[config.mk]
export PLATFORM = asap7
export DESIGN_NAME = pf_lanectrl_pause_ctrl_flat
export DESIGN_NICKNAME = d
export VERILOG_FILES = /design/src/rtl/pf_lanectrl_pause_ctrl_if.sv /design/src/rtl/pf_lanectrl_pause_ctrl.sv /design/src/flat_wrapper.sv
export SDC_FILE = /design/constraint.sdc
export NUM_CORES = 1
export LEC_CHECK = 0
export BUFFER_PORTS_ARGS = -buffer_cell BUFx2_ASAP7_75t_R
export CAP_MARGIN = 20
export CORE_MARGIN = 0.5
export CORE_UTILIZATION = 60
export CORNER = WC
export DETAILED_ROUTE_END_ITERATION = 10
export PLACE_DENSITY = 0.91
export SLEW_MARGIN = 30
export SYNTH_ARGS = -nofsm -noshare
export SYNTH_HDL_FRONTEND = slang
export SYNTH_SLANG_ARGS = --single-unit
[constraint.sdc]
# times in ps, capacitances in fF
create_clock -name CLK -period 500 [get_ports CLK]
set_input_delay 25 -clock CLK [delete_from_list [all_inputs] [get_ports CLK]]
set_output_delay 25 -clock CLK [all_outputs]
set_load 5 [all_outputs]
[src/rtl/pf_lanectrl_pause_ctrl_if.sv]
// ---------------------------------------------------------------------------
// pf_lanectrl_pause_ctrl_if
//
// Purpose : Groups the per-lane pause request and the conditioned pause
//           outputs exchanged between the lane-control/training logic and
//           the pause controller that feeds the IOD lanes.
//
// Signals (NUM_LANES lanes):
//   HS_IO_CLK_PAUSE       [NUM_LANES]  asynchronous level pause request
//   HS_IO_CLK_PAUSE_SYNC  [NUM_LANES]  conditioned pause to the IOD lanes
//   PAUSE_DONE            [NUM_LANES]  one-cycle pulse when a lane returns to IDLE
//   PAUSE_ANY             [1]          OR of HS_IO_CLK_PAUSE_SYNC
//
// Modports:
//   master : lane-control side (drives requests, observes results)
//   slave  : pause controller (samples requests, drives results)
// ---------------------------------------------------------------------------
interface pf_lanectrl_pause_ctrl_if #(
  parameter int NUM_LANES = 4
);

  logic [NUM_LANES-1:0] HS_IO_CLK_PAUSE;
  logic [NUM_LANES-1:0] HS_IO_CLK_PAUSE_SYNC;
  logic [NUM_LANES-1:0] PAUSE_DONE;
  logic                 PAUSE_ANY;

  modport master (
    output HS_IO_CLK_PAUSE,
    input  HS_IO_CLK_PAUSE_SYNC,
    input  PAUSE_DONE,
    input  PAUSE_ANY
  );

  modport slave (
    input  HS_IO_CLK_PAUSE,
    output HS_IO_CLK_PAUSE_SYNC,
    output PAUSE_DONE,
    output PAUSE_ANY
  );

endinterface : pf_lanectrl_pause_ctrl_if

[src/rtl/pf_lanectrl_pause_ctrl.sv]
// ---------------------------------------------------------------------------
// pf_lanectrl_pause_ctrl
//
// Purpose : Multi-lane HS_IO_CLK pause controller. Each lane synchronises its
//           asynchronous pause request, then a small FSM guarantees a minimum
//           pause width and a minimum low gap between pauses. A request that
//           arrives during the gap is remembered and serviced right after it.
//
// Parameters:
//   NUM_LANES         independent pause lanes                 (1..8)
//   SYNC_STAGES       synchroniser flops per lane             (2..4)
//   MIN_PAUSE_CYCLES  minimum output pause width, CLK cycles  (1..16)
//   GAP_CYCLES        minimum low time after a pause          (0..16)
//
// Ports:
//   CLK     lane-control clock (rising edge, plus optional falling-edge retime)
//   RESETN  asynchronous active-low reset
//   bus     pf_lanectrl_pause_ctrl_if.slave
//             HS_IO_CLK_PAUSE       in   per-lane async request (level)
//             HS_IO_CLK_PAUSE_SYNC  out  conditioned pause per lane
//             PAUSE_DONE            out  one-cycle pulse on return to IDLE
//             PAUSE_ANY             out  OR of HS_IO_CLK_PAUSE_SYNC
//
// Build option:
//   PF_LANECTRL_PAUSE_FALL_EDGE_EN  when defined, every HS_IO_CLK_PAUSE_SYNC
//   bit is retimed through a falling-edge flop (half-cycle later) and
//   PAUSE_ANY is formed after that retime. PAUSE_DONE is never retimed.
// ---------------------------------------------------------------------------
module pf_lanectrl_pause_ctrl #(
  parameter int NUM_LANES        = 4,
  parameter int SYNC_STAGES      = 2,
  parameter int MIN_PAUSE_CYCLES = 4,
  parameter int GAP_CYCLES       = 2
) (
  input  logic                            CLK,
  input  logic                            RESETN,
  pf_lanectrl_pause_ctrl_if.slave         bus
);

  // -------------------------------------------------------------------------
  // Elaboration-time parameter guards
  // -------------------------------------------------------------------------
  if (NUM_LANES < 1 || NUM_LANES > 8) begin : g_bad_lanes
    $error("pf_lanectrl_pause_ctrl: NUM_LANES must be 1..8");
  end
  if (SYNC_STAGES < 2 || SYNC_STAGES > 4) begin : g_bad_sync
    $error("pf_lanectrl_pause_ctrl: SYNC_STAGES must be 2..4");
  end
  if (MIN_PAUSE_CYCLES < 1 || MIN_PAUSE_CYCLES > 16) begin : g_bad_min
    $error("pf_lanectrl_pause_ctrl: MIN_PAUSE_CYCLES must be 1..16");
  end
  if (GAP_CYCLES < 0 || GAP_CYCLES > 16) begin : g_bad_gap
    $error("pf_lanectrl_pause_ctrl: GAP_CYCLES must be 0..16");
  end

  // -------------------------------------------------------------------------
  // Per-lane FSM encoding and counter reload values
  // -------------------------------------------------------------------------
  typedef enum logic [1:0] {
    ST_IDLE   = 2'd0,
    ST_ASSERT = 2'd1,
    ST_HOLD   = 2'd2,
    ST_GAP    = 2'd3
  } state_e;

  // The counter counts down to zero inclusive, so an N-cycle phase loads N-1.
  localparam logic [3:0] PAUSE_LOAD = 4'(MIN_PAUSE_CYCLES - 1);
  localparam bit         GAP_EN     = (GAP_CYCLES != 0);
  localparam logic [3:0] GAP_LOAD   = GAP_EN ? 4'(GAP_CYCLES - 1) : 4'd0;

  logic [NUM_LANES-1:0] pause_vec;  // rising-edge output register, per lane
  logic [NUM_LANES-1:0] done_vec;   // registered PAUSE_DONE, per lane
  logic [NUM_LANES-1:0] sync_out;   // value presented on HS_IO_CLK_PAUSE_SYNC

  // -------------------------------------------------------------------------
  // Lanes: synchroniser + FSM, fully independent of each other
  // -------------------------------------------------------------------------
  for (genvar i = 0; i < NUM_LANES; i++) begin : g_lane

    logic [SYNC_STAGES-1:0] sync_q;
    logic                   s;
    state_e                 state_q;
    logic [3:0]             cnt_q;
    logic                   pending_q;
    logic                   pause_q;
    logic                   done_q;

    assign s = sync_q[SYNC_STAGES-1];

    // NOTE: every register here is assigned with <= so all lanes and the
    // synchroniser chain see the values from before the edge; blocking '='
    // would let the chain collapse into a single stage in simulation.
    always_ff @(posedge CLK or negedge RESETN) begin
      if (!RESETN) begin
        sync_q    <= '0;
        state_q   <= ST_IDLE;
        cnt_q     <= 4'd0;
        pending_q <= 1'b0;
        pause_q   <= 1'b0;
        done_q    <= 1'b0;
      end else begin
        sync_q <= {sync_q[SYNC_STAGES-2:0], bus.HS_IO_CLK_PAUSE[i]};
        done_q <= 1'b0;

        unique case (state_q)
          ST_IDLE: begin
            if (s || pending_q) begin
              state_q   <= ST_ASSERT;
              cnt_q     <= PAUSE_LOAD;
              pending_q <= 1'b0;
              pause_q   <= 1'b1;
            end
          end

          ST_ASSERT: begin
            // Requests arriving here are absorbed by the pause in progress.
            if (cnt_q != 4'd0) begin
              cnt_q <= cnt_q - 4'd1;
            end else if (s) begin
              state_q <= ST_HOLD;
            end else if (GAP_EN) begin
              state_q <= ST_GAP;
              cnt_q   <= GAP_LOAD;
              pause_q <= 1'b0;
            end else begin
              state_q <= ST_IDLE;
              pause_q <= 1'b0;
              done_q  <= 1'b1;
            end
          end

          ST_HOLD: begin
            if (!s) begin
              pause_q <= 1'b0;
              if (GAP_EN) begin
                state_q <= ST_GAP;
                cnt_q   <= GAP_LOAD;
              end else begin
                state_q <= ST_IDLE;
                done_q  <= 1'b1;
              end
            end
          end

          ST_GAP: begin
            // Output stays low; a request seen now is replayed from IDLE.
            if (s) begin
              pending_q <= 1'b1;
            end
            if (cnt_q == 4'd0) begin
              state_q <= ST_IDLE;
              done_q  <= 1'b1;
            end else begin
              cnt_q <= cnt_q - 4'd1;
            end
          end

          default: begin
            state_q <= ST_IDLE;
            pause_q <= 1'b0;
          end
        endcase
      end
    end

    assign pause_vec[i] = pause_q;
    assign done_vec[i]  = done_q;

  end : g_lane

  // -------------------------------------------------------------------------
  // Output stage
  // -------------------------------------------------------------------------
`ifdef PF_LANECTRL_PAUSE_FALL_EDGE_EN
  logic [NUM_LANES-1:0] pause_fe_q;

  // Half-cycle retime so the IOD lanes see the pause change away from the
  // rising edge that clocks the lane-control logic.
  always_ff @(negedge CLK or negedge RESETN) begin
    if (!RESETN) begin
      pause_fe_q <= '0;
    end else begin
      pause_fe_q <= pause_vec;
    end
  end

  assign sync_out = pause_fe_q;
`else
  assign sync_out = pause_vec;
`endif

  assign bus.HS_IO_CLK_PAUSE_SYNC = sync_out;
  assign bus.PAUSE_DONE           = done_vec;
  assign bus.PAUSE_ANY            = |sync_out;

endmodule : pf_lanectrl_pause_ctrl

[src/flat_wrapper.sv]
// flat-port wrapper written by rule: the top's interface ports become plain ports
module pf_lanectrl_pause_ctrl_flat 
#(
  parameter int NUM_LANES        = 4,
  parameter int SYNC_STAGES      = 2,
  parameter int MIN_PAUSE_CYCLES = 4,
  parameter int GAP_CYCLES       = 2
)
  (CLK, RESETN, bus_HS_IO_CLK_PAUSE, bus_HS_IO_CLK_PAUSE_SYNC, bus_PAUSE_DONE, bus_PAUSE_ANY);
  pf_lanectrl_pause_ctrl_if #(.NUM_LANES(NUM_LANES)) bus_i ();
  input  logic CLK;
  input  logic RESETN;
  input wire logic [$bits(bus_i.HS_IO_CLK_PAUSE)-1:0] bus_HS_IO_CLK_PAUSE;
  output wire logic [$bits(bus_i.HS_IO_CLK_PAUSE_SYNC)-1:0] bus_HS_IO_CLK_PAUSE_SYNC;
  output wire logic [$bits(bus_i.PAUSE_DONE)-1:0] bus_PAUSE_DONE;
  output wire logic [$bits(bus_i.PAUSE_ANY)-1:0] bus_PAUSE_ANY;
  assign bus_i.HS_IO_CLK_PAUSE = bus_HS_IO_CLK_PAUSE;
  assign bus_HS_IO_CLK_PAUSE_SYNC = bus_i.HS_IO_CLK_PAUSE_SYNC;
  assign bus_PAUSE_DONE = bus_i.PAUSE_DONE;
  assign bus_PAUSE_ANY = bus_i.PAUSE_ANY;
  pf_lanectrl_pause_ctrl #(.NUM_LANES(NUM_LANES), .SYNC_STAGES(SYNC_STAGES), .MIN_PAUSE_CYCLES(MIN_PAUSE_CYCLES), .GAP_CYCLES(GAP_CYCLES)) u_core (.CLK(CLK), .RESETN(RESETN), .bus(bus_i));
endmodule
; Word-level counts from Yosys, hierarchy flattened
; Index checks and enable logic that the tools add are counted.
; W data, S select, Z words.
[word_totals]
regBits = 44
latch_bits = 0
mem_bits_rw = 0
romBits = 0
inputBits = 6
word_cells = 185
n_memories = 0
[op_classes]
add_sub_neg = 4
n_mul = 0
div_mod_pow = 0
magnitude_cmp = 0
n_eq_ne = 36
shifts = 0
n_mux = 80
n_bitwise = 0
n_reduce_logical = 41
[op_table]
columns = operator, count
row1 = $mux W4, 16
row2 = $pmux W4 S4, 4
row3 = $mux W1, 32
row4 = $mux W2, 16
row5 = $pmux W2 S4, 4
row6 = $ne A2 B1 Y1 const B, 12
row7 = $ne A2 B2 Y1 const B, 12
row8 = $reduce_and A3 Y1, 8
row9 = $eq A2 B2 Y1 const B, 8
row10 = $logic_not A4 Y1, 4
row11 = $reduce_and A4 Y1, 4
row12 = $reduce_bool A4 Y1, 4
row13 = $sub A4 B1 Y4 const B, 4
row14 = $pmux W1 S3, 4
row15 = $reduce_bool A3 Y1, 4
row16 = $eq A2 B1 Y1 const B, 4
row17 = $logic_not A2 Y1, 4
row18 = $pmux W1 S2, 4
row19 = $reduce_and A2 Y1, 4
row20 = $reduce_bool A2 Y1, 4
row21 = $logic_or A1 B1 Y1, 4
row22 = $reduce_or A4 Y1, 1

; Depth between registers and ports, before layout
; Gate-level depths: netlist of the first run.
[logic_depth]
depth_word = 3
depth_mapped = 6

; Least setup slack after synthesis of the first run
; OpenSTA, ideal clock, no wires.
[synth_path]
path_type = reg2reg
startpoint = register u_core.g_lane[1].cnt_q[0]
endpoint = register u_core.g_lane[1].cnt_q[1]
setup_ps = 35.4
t_arrival_ps = 326.6
required_ps = 464.6
slack_ps = 138.0
path_stages_with_launch = 6
period_less_slack_ps = 362.0
cell_sequence = DFFASRHQNx1 > AND4x2 > AND3x1 > BUFx6f > OR2x2 > AO221x2
[synth_between]
elab_chain_len = 3
elab_cells_between_ends = 8
classes_between = add/sub: 1 / eq/ne: 1 / mux: 3 / reduce/logical: 3
[synth_rtl]
columns = item, line_no
row1 = "start, declared", pf_lanectrl_pause_ctrl.sv:83  ; logic [3:0] cnt_q;
row2 = "start signal, assigned", pf_lanectrl_pause_ctrl.sv:118  ; cnt_q <= cnt_q - 4'd1;
row3 = "start signal, assigned", pf_lanectrl_pause_ctrl.sv:154  ; cnt_q <= cnt_q - 4'd1;
row4 = $sub A4 B1 Y4 (tied with other cells), "pf_lanectrl_pause_ctrl.sv:118, pf_lanectrl_pause_ctrl.sv:154"
row5 = $mux W4 (tied with other cells), pf_lanectrl_pause_ctrl.sv:150  ; if (cnt_q == 4'd0) begin
row6 = $pmux W4 S4 or $reduce_and A2 Y1 (tied branches), n/a
; Parallel ways exist; a longest one is shown, timed or not. The select of a mux whose other input is x is not followed.
; A chain may end at the register's enable or synchronous reset.

; Final worst setup path of the first run
; Same ends and word-level chain as after synthesis.

==> results of run 1 <==
==> cell families after synthesis <==
logic type,Yosys count,share of synthesized area (%)
buffers and inverters,62,10.4
flip-flops,44,50.4
other,1,0.132
XOR/XNOR,3,1.46
AO/OA/AOI/OAI,70,23.4
AND/OR/NAND/NOR,52,14.2
==> power groups by stage <==
| stage | Sequential, mW | Clock (mW) | Combinational (mW) |
|---|---|---|---|
| 2_1_floorplan | 0.132 | 0 | 0.185 |
| 3_3_place_gp | 0.150 | 0 | 0.174 |
| 3_5_place_dp | 0.151 | 0 | 0.178 |
| 4_1_cts | 0.149 | 0.0406 | 0.180 |
| 5_1_grt | 0.152 | 0.0427 | 0.188 |
| 6_report | 0.149 | 0.0402 | 0.180 |
==> cell type report <==
cell class              instances  area, sq um  area share [%]
repair buffers                 34         2.62            6.86
multi-input cells             125         12.9            33.8
clock buffers                   7        0.642            1.68
flip-flops and latches         44         16.7            43.6
tie cells                      44         1.92            5.03
well taps                      54         1.57            4.12
inverters                      42         1.88            4.92
==> final timing paths <==
kind,end,start,slack [ps],depth (start not counted)
max,u_core.g_lane[1].cnt_q[1],u_core.g_lane[1].cnt_q[0],135,4
min,u_core.g_lane[3].sync_q[0],bus_HS_IO_CLK_PAUSE[3],13,4
max reg2reg,u_core.g_lane[1].cnt_q[1],u_core.g_lane[1].cnt_q[0],135,4
min reg2reg,u_core.g_lane[3].sync_q[1],u_core.g_lane[3].sync_q[0],60,1
max in group asynchronous,u_core.g_lane[2].state_q[0],RESETN,383,6
min in group asynchronous,u_core.g_lane[1].cnt_q[2],RESETN,22,5
==> per-layer routing <==
layer,vias up,routed length (um),track usage [%]
M1,844,-,-
M2,1211,166,19.4
M3,111,256,19.2
M4,12,36,2.71
M5,0,9,2.83
M6,0,0,0
M7,-,0,0
==> sequential cells by signal, indices dropped and copies added, names as in the netlist <==
signal                   cells
u_core.g_lane.cnt_q         16
u_core.g_lane.state_q        8
u_core.g_lane.sync_q         8
u_core.g_lane.done_q         4
u_core.g_lane.pause_q        4
u_core.g_lane.pending_q      4
==> per-stage QoR <==
step	instance area [sq um]	total power [mW]
3_5_place_dp	36.4	0.329
2_1_floorplan	34.9	0.317
6_report	38.2	0.370
3_3_place_gp	36.1	0.324
4_1_cts	38.2	0.369
5_1_grt	38.2	0.383
==> cells in the final DEF (no fill, tap or decap), types with 4 or more instances in the layout <==
cell         count
NAND2x1          6
AO32x1           6
OAI22x1          4
DFFASRHQNx1     44
INVx1           39
BUFx2           38
OA21x2          20
AND3x1          14
TIEHIx1         44
AO21x1          18
NOR2x1          17
OAI21x1          9
AND2x2           4
==> timing repair <==
| action | in CTS | in global routing |
|---|---|---|
| hold endpoints to repair | 37 | 22 |
| setup buffers | 0 | 0 |
| hold buffers | 15 | 1 |
==> worst reg2reg max path, stage delays in order (launching register included) <==
cell,delay (ps)
DFFASRHQNx1,128
AND4x2,83
AND3x1,54
OR2x2,39
AO221x2,44
==> flow_summary.ini, run 1 <==
[timing]
finClkSkew_ps = 8.49
period_minus_slack_ps = 365
hold_ws_ps = 12.7
setup_ws_ps = 135
relSlewSlack_pct = 54.8
setup_tns_ps = 0
finalHoldViolations = 0
rsz0062_at_grt = no
fmax_mhz = 2740
setup_violations = 0
slew_viol_final = 0
finalCritPeriodShare_pct = 73.1
worstMarginPinSlew_ps = 145

[worst_setup_path]
start_kind = flip-flop
required_ps = 563
path_buf_inv = 0
cp.arrival_ps = 429
path_delay_family = simple AND/OR/NAND/NOR gates
cp_max_fo = 6
endpoint_kind = flip-flop
cp_slowest_cell = DFFASRHQNx1
path_cells = AND4x2, AND3x1, OR2x2, AO221x2
slowest_delay_ps = 128
critPathKind = reg2reg

[die]
num_rows = 27
fp.dieArea_sq_um = 70.9
die_h_um = 8.42
pin_count = 15
initial_core_util_pct = 61.8
core_area_sq_um = 53.5
die_w_um = 8.42

[cts]
clock_path_buffers = 2
numCtsBuffers = 5
clk_pin_slew_ps = 58
insertion_delay_ps = 82
root_buffer = BUFx2
cts_tree = built
htree_num_levels = 2
clkSinkCount = 44
post_cts_resize_count = 0

[place]
port_buffers = 14
place_hpwl_um = 346
dp_slack_ps = 137
gp_congestion = 0.565
dp.cells = 327

[synthesis]
synth_area_per_cell_sq_um = 0.143
syn_inst = 232
netlist_area_sq_um = 33.1
ys_ff_latch = 44
synth_area_leaders = DFFASRHQNx1 (50%), OA21x2 (6.2%), INVx1 (5.2%)
ys_async_sr_fraction_pct = 100
synth_cell_types = 31
seq_area_frac_synth_pct = 50.4
synth_common_cells = DFFASRHQNx1 (44), INVx1 (39), OA21x2 (20), AO21x1 (18)
yosysTopAreaCell = DFFASRHQNx1
synth_top_cell_area_share_pct = 50.4
yosysWarnings = 1
synth_ff_type = DFFASRHQNx1
yosysMostFrequentCell = DFFASRHQNx1

[run_status]
status = finished, final reports clean

[power_and_ir_drop]
pwr-share-seq_pct = 40.4
comb_power_share_pct = 48.8
power_density_mw_per_mm2 = 9680
power_frac_clock_pct = 10.9
intPower_uw = 218
p_leak_nw = 326
sw_frac_of_total_pct = 40.9
vdd_drop_max_v = 0.00198
p_switching_uw = 151

[final_layout]
fillers = 276
final_util_pct = 71.4
drive_above_1_share_pct = 27.0
final_nets = 302
fin_cells = 350
area_growth_pct = 15.6
n_antenna_cell = 0

[drt]
wl_per_cell_um = 1.34
vias = 2178
drtIter0Drc = 23
wirelength_um = 469
final_antenna_net_count = 0
drt-pass1-iter-count = 4
vias_per_cell = 6.22
drcViolationCount = 0

[global_route]
first_global_vias = 1927
grt_max_degree = 15
grtUsageTotal_pct = 9.00
grt_first_pass_wirelength_um = 795
grt-ovfl-total = 0

[hold_path]
hp-class = in2reg

[flow_run]
max_cap_viol_count = 0
Note: power is estimated with default switching activity, not from simulation.
==> run 2, diff against run 1 <==
--- a/config.mk
+++ b/config.mk
@@ -5,13 +5,14 @@
 export SDC_FILE = /design/constraint.sdc
 export NUM_CORES = 1
 export LEC_CHECK = 0
+export ABC_AREA = 1
 export BUFFER_PORTS_ARGS = -buffer_cell BUFx2_ASAP7_75t_R
 export CAP_MARGIN = 20
 export CORE_MARGIN = 0.5
 export CORE_UTILIZATION = 60
 export CORNER = WC
 export DETAILED_ROUTE_END_ITERATION = 10
-export PLACE_DENSITY = 0.91
+export PLACE_DENSITY = 0.9
 export SLEW_MARGIN = 30
 export SYNTH_ARGS = -nofsm -noshare
 export SYNTH_HDL_FRONTEND = slang
==> constraint.sdc (replaced) <==
# times in ps, capacitances in fF
create_clock -name CLK -period 360 [get_ports CLK]
set_input_delay 18 -clock CLK [delete_from_list [all_inputs] [get_ports CLK]]
set_output_delay 18 -clock CLK [all_outputs]
set_load 5 [all_outputs]
==> run 2 against run 1 <==
Utilization rose by 1.1 points. Non-clock buffer count rose by 6. Largest cell class unchanged. Via count rose by 2.8%. Critical endpoint is now u_core.g_lane[3].cnt_q[1].
==> flow_summary.ini, run 2 <==
[run_status]
status = finished, final reports clean

[drt]
final_antenna_net_count = 0
wl_per_cell_um = 1.27
drcViolationCount = 0
drt-pass1-iter-count = 3
wirelength_um = 497
vias_per_cell = 5.74
vias = 2238
drtIter0Drc = 23

[die]
fp.dieArea_sq_um = 77.3
pin_count = 15
initial_core_util_pct = 62.4
die_w_um = 8.79
core_area_sq_um = 58.4
num_rows = 28
die_h_um = 8.79

[synthesis]
yosysWarnings = 1
synth_area_leaders = DFFASRHQNx1 (46%), OAI21x1 (8.3%), AOI21x1 (6.7%)
yosysMostFrequentCell = INVx1
synth_top_cell_area_share_pct = 45.8
synth_ff_type = DFFASRHQNx1
seq_area_frac_synth_pct = 45.8
ys_async_sr_fraction_pct = 100
ys_ff_latch = 44
yosysTopAreaCell = DFFASRHQNx1
syn_inst = 257
netlist_area_sq_um = 36.4
synth_common_cells = INVx1 (49), DFFASRHQNx1 (44), OAI21x1 (26), NAND2x1 (23), NOR2x1 (22)
synth_area_per_cell_sq_um = 0.142
synth_cell_types = 29

[final_layout]
drive_above_1_share_pct = 23.7
area_growth_pct = 16.2
n_antenna_cell = 0
fin_cells = 390
final_util_pct = 72.5
final_nets = 340
regMostFlops = u_core.g_lane.cnt_q
final_common_cell = INVx1
final_cell_mix = INVx1 (49), BUFx2 (44), DFFASRHQNx1 (44), TIEHIx1 (44), OAI21x1 (26)
multi_input_area_sq_um = 16.2
largestRegisters = u_core.g_lane.cnt_q (16), u_core.g_lane.state_q (8), u_core.g_lane.sync_q (8)
largest_reg_flops = 16
regArea_sq_um = 16.7
fillers = 270
fin_area_sq_um = 42.3

[worst_setup_path]
path_buf_inv = 0
start_kind = flip-flop
slowest_delay_ps = 150
r2r_end = u_core.g_lane[3].cnt_q[1]
required_ps = 413
rr_startpoint = u_core.g_lane[3].state_q[1]
critPathKind = reg2reg
path_cells = NAND2x2, NOR2x2, AOI21x1, NOR2x1, AOI21x1
path_common_cell = AOI21x1
r2r_cells = 5
cp_slowest_cell = DFFASRHQNx1
reg2reg_slack_ps = 21
cp_max_fo = 6
path_delay_family = flip-flops
cp.arrival_ps = 392
endpoint_kind = flip-flop

[power_and_ir_drop]
power.total_uw = 623
sw_frac_of_total_pct = 46.8
power_density_mw_per_mm2 = 14700
intPower_uw = 331
p_switching_uw = 292
power_frac_clock_pct = 9.1
p_leak_nw = 351
comb_power_share_pct = 56.7
vdd_drop_max_v = 0.00355
pwr-share-seq_pct = 34.1

[place]
place_hpwl_um = 400
port_buffers = 14
dp.cells = 365
placed_cell_area_sq_um = 40.4
gp_congestion = 0.556
dp_slack_ps = 30.6

[timing]
slew_viol_final = 0
period_minus_slack_ps = 339
setup_tns_ps = 0
finalCritPeriodShare_pct = 94.0
hold_ws_ps = 5.83
setup_violations = 0
relSlewSlack_pct = 55.6
rsz0062_at_grt = no
setup_ws_ps = 21.4
fmax_mhz = 2950
worstMarginPinSlew_ps = 142
finClkSkew_ps = 9.73
finalHoldViolations = 0

[cts]
root_buffer = BUFx2
insertion_delay_ps = 83
numCtsBuffers = 5
clock_path_buffers = 2
cts_setup_buffers = 0
htree_num_levels = 2
clkSinkCount = 44
cts_tree = built
clk_pin_slew_ps = 58

[global_route]
grt_first_pass_wirelength_um = 874
first_global_vias = 2118
grt_max_degree = 23
grt-ovfl-total = 0
grtUsageTotal_pct = 8.83

[hold_path]
hp-class = in2reg
min_from = bus_HS_IO_CLK_PAUSE[3]
whs_endpoint = u_core.g_lane[3].sync_q[0]
hold_depth = 4

[flow_run]
max_cap_viol_count = 0
-- run 2: changes by cell type after synthesis, moves of 8 or more --
cell	change
BUFx2	-8
AOI21x1	+18
INVx1	+10
NAND2x1	+17
OAI21x1	+17
AO21x1	-8
OA21x2	-18
AND3x1	-9
-- run 2: layer usage --
| metal | up-vias | routed length, um | global-route usage [%] |
|---|---|---|---|
| M1 | 899 | - | - |
| M2 | 1221 | 162 | 18.6 |
| M3 | 101 | 276 | 19.3 |
| M4 | 17 | 47 | 2.47 |
| M5 | 0 | 10 | 2.41 |
| M6 | 0 | 0 | 0 |
| M7 | - | 0 | 0 |
-- run 2: timing repair --
| action | CTS | global route |
|---|---|---|
| gates resized for setup | 0 | 0 |
| endpoints found under the hold margin | 26 | 2 |
| hold buffers | 16 | 2 |
-- run 2: final cells by class --
class                           instances  share of cell area (%)
Clock inverter                          1                   0.207
Clock buffer                            6                    1.34
Sequential cell                        44                    39.4
Tap cell                               56                    3.86
Multi-Input combinational cell        148                    38.3
Timing Repair Buffer                   40                    6.99
Tie cell                               44                    4.55
Inverter                               51                    5.34
-- run 2: worst register-to-register path, delay by kind of cell, from the launching register on --
family          cells  stage delay [ps]
compound gates      2               53
simple gates        3              108
flops               1              150
-- run 2: power groups by stage --
stage	Sequential, mW	Combinational [mW]	Clock (mW)
finish	0.213	0.353	0.0568
global route	0.216	0.372	0.0608
CTS	0.213	0.354	0.0576
detailed placement	0.217	0.351	0
global placement	0.215	0.346	0
floorplan	0.207	0.331	0
-- run 2: worst max-delay path by stage --
| stage | from | end | depth (start not counted) | slack [ps] |
|---|---|---|---|---|
| detailed placement | u_core.g_lane[0].state_q[0] | u_core.g_lane[0].cnt_q[1] | 5 | 31 |
| CTS | u_core.g_lane[0].pause_q | bus_PAUSE_ANY | 3 | 20 |
| global route | u_core.g_lane[0].state_q[1] | u_core.g_lane[0].cnt_q[1] | 5 | 8 |
| finish | u_core.g_lane[3].state_q[1] | u_core.g_lane[3].cnt_q[1] | 5 | 21 |
| floorplan | u_core.g_lane[0].cnt_q[0] | u_core.g_lane[0].cnt_q[1] | 5 | 44 |
| global placement | u_core.g_lane[3].state_q[1] | u_core.g_lane[3].cnt_q[2] | 5 | 38 |
-- run 2: cells by family (layout without fill, tap and decap cells) --
kind of cell | count (synthesis) | after routing | synth area share [%]
other | 1 | 44 | 0.120
AOI/OAI and AO/OA | 67 | 67 | 21.3
xor gates and xnor gates | 6 | 6 | 2.64
buffers and inverters | 64 | 98 | 9.60
DFF | 44 | 44 | 45.8
and+or+nand+nor | 75 | 75 | 20.6
==> run 3, diff against run 2 <==
--- a/config.mk
+++ b/config.mk
@@ -11,6 +11,7 @@
 export CORE_MARGIN = 0.5
 export CORE_UTILIZATION = 60
 export CORNER = WC
+export CTS_BUF_LIST = BUFx8_ASAP7_75t_R
 export DETAILED_ROUTE_END_ITERATION = 10
 export PLACE_DENSITY = 0.9
 export SLEW_MARGIN = 30
==> run 3 against run 2 <==
Combinational power is essentially flat. Clock skew shrank 5.8 ps. Critical path depth is the same. First-iteration DRC count shrank 22%. Sequential power is essentially flat. Via count grew 0.18%. Hold slack lost 4.3 ps. Final cell count shrank 2.1%. Global-route usage grew 0.067 points. Largest cell class unchanged.
==> flow_summary.ini, run 3 (synthesis gave the netlist of run 2 again) <==
[worst_setup_path]
endpoint_kind = flip-flop
start_kind = flip-flop
cp_max_fo = 6
crit_path_start = u_core.g_lane[3].state_q[1]
r2r_end = u_core.g_lane[3].cnt_q[2]
cp.arrival_ps = 372
reg2reg_slack_ps = 27
crit_path_end = u_core.g_lane[3].cnt_q[2]
cp_slowest_cell = DFFASRHQNx1
slowest_delay_ps = 136
worstSetupPathDepth = 5
path_delay_family = flip-flops
critPathKind = reg2reg
path_common_cell = OAI21x1
r2r_cells = 5
required_ps = 399
path_cells = NAND2x2, BUFx2, OAI21x1, NOR2x1, OAI21x1
rr_startpoint = u_core.g_lane[3].state_q[1]
path_buf_inv = 1

[final_layout]
final_cell_mix = INVx1 (49), DFFASRHQNx1 (44), TIEHIx1 (44)
largestRegisters = u_core.g_lane.cnt_q (16), u_core.g_lane.state_q (8), u_core.g_lane.sync_q (8)
largest_reg_flops = 16
n_antenna_cell = 0
final_nets = 332
final_common_cell = INVx1
fin_area_sq_um = 42.1
drive_above_1_share_pct = 21.8
area_growth_pct = 15.6
regMostFlops = u_core.g_lane.cnt_q
final_util_pct = 72.1
fillers = 268

[cts]
root_buffer = BUFx8
post_cts_resize_count = 0
clock_path_buffers = 2
holdBufCountCts = 10
clkSinkCount = 44
insertion_delay_ps = 69
clk_pin_slew_ps = 26
cts_setup_buffers = 0
htree_num_levels = 2
cts_tree = built
numCtsBuffers = 5

[die]
initial_core_util_pct = 62.4
die_h_um = 8.79
num_rows = 28
pin_count = 15
core_area_sq_um = 58.4
die_w_um = 8.79
fp.dieArea_sq_um = 77.3

[power_and_ir_drop]
p_switching_uw = 294
power.total_uw = 643
power_density_mw_per_mm2 = 15300
vdd_drop_max_v = 0.00399
pwr-share-seq_pct = 33.3
comb_power_share_pct = 54.9
power_frac_clock_pct = 11.8
intPower_uw = 348
p_leak_nw = 352
sw_frac_of_total_pct = 45.7

[timing]
relSlewSlack_pct = 56.1
fmax_mhz = 3000
finalHoldViolations = 0
worstMarginPinSlew_ps = 140
finalCritPeriodShare_pct = 92.6
slew_viol_final = 0
setup_violations = 0
period_minus_slack_ps = 333
setup_ws_ps = 26.6
finClkSkew_ps = 3.97
setup_tns_ps = 0
rsz0062_at_grt = no

[drt]
final_antenna_net_count = 0
vias_per_cell = 5.87
drcViolationCount = 0
wirelength_um = 504
drtIter0Drc = 18
vias = 2242
drt-pass1-iter-count = 3
wl_per_cell_um = 1.32

[run_status]
status = finished, final reports clean

[place]
dp_slack_ps = 30.6
place_hpwl_um = 400
gp_congestion = 0.556
port_buffers = 14
placed_cell_area_sq_um = 40.4

[flow_run]
max_cap_viol_count = 0

[global_route]
first_global_vias = 2129
grt-ovfl-total = 0
grt_first_pass_wirelength_um = 874
grt_max_degree = 23
grtUsageTotal_pct = 8.90

[hold_path]
hp-class = in2async
[run 3: cell count changes in the layout (fill, tap and decap cells not counted)]
cell,before,now
BUFx10,1,0
BUFx2,44,31
BUFx8,0,5
INVx2,2,3
[run 3: worst min-delay path by stage]
stage,start,to,slack (ps),cells past startpoint
after floorplan,RESETN,u_core.g_lane[0].cnt_q[0],-10,0
after global placement,bus_HS_IO_CLK_PAUSE[2],u_core.g_lane[2].sync_q[0],25,1
after detailed placement,bus_HS_IO_CLK_PAUSE[3],u_core.g_lane[3].sync_q[0],25,1
after CTS,bus_HS_IO_CLK_PAUSE[1],u_core.g_lane[1].sync_q[0],0.8,3
after global routing,bus_HS_IO_CLK_PAUSE[2],u_core.g_lane[2].sync_q[0],0.8,3
final,RESETN,u_core.g_lane[1].cnt_q[1],2,3
[run 3: worst reg2reg max path: stages (launching register included)]
cell and delay [ps]:
DFFASRHQNx1 136, NAND2x2 42, BUFx2 45, OAI21x1 30, NOR2x1 31, OAI21x1 21
[run 3: area by class of cell]
type | instances | area, sq um | share of cell area [%]
Multi-Input combinational cell | 148 | 16.2 | 38.5
Clock buffer | 5 | 0.875 | 2.08
Sequential cell | 44 | 16.7 | 39.6
Clock inverter | 2 | 0.146 | 0.346
Tap cell | 56 | 1.63 | 3.88
Tie cell | 44 | 1.92 | 4.57
Inverter | 51 | 2.26 | 5.37
Timing Repair Buffer | 32 | 2.38 | 5.64
[run 3: power groups by stage]
stage / registers [mW] / clock network, mW / logic (mW)
floorplan: 0.207 / 0 / 0.331
global placement: 0.215 / 0 / 0.346
detailed placement: 0.217 / 0 / 0.351
CTS: 0.214 / 0.0764 / 0.354
global route: 0.217 / 0.0794 / 0.371
finish: 0.214 / 0.0756 / 0.353
[run 3: routing by layer]
layer  up-vias  GRT usage [%]  routed length (um)
M7           -              0                   0
M6           0              0                   0
M5           0           3.09                  12
M4          15           1.93                  43
M3         105           19.6                 279
M2        1239           18.5                 169
M1         883              -                   -
[run 3: per-stage QoR]
stage | hold WS (ps) | std cells
floorplan | -10.2 | 300
global placement | 24.7 | 365
detailed placement | 24.9 | 365
CTS | 0.773 | 382
global route | 0.808 | 382
finish | 1.53 | 382
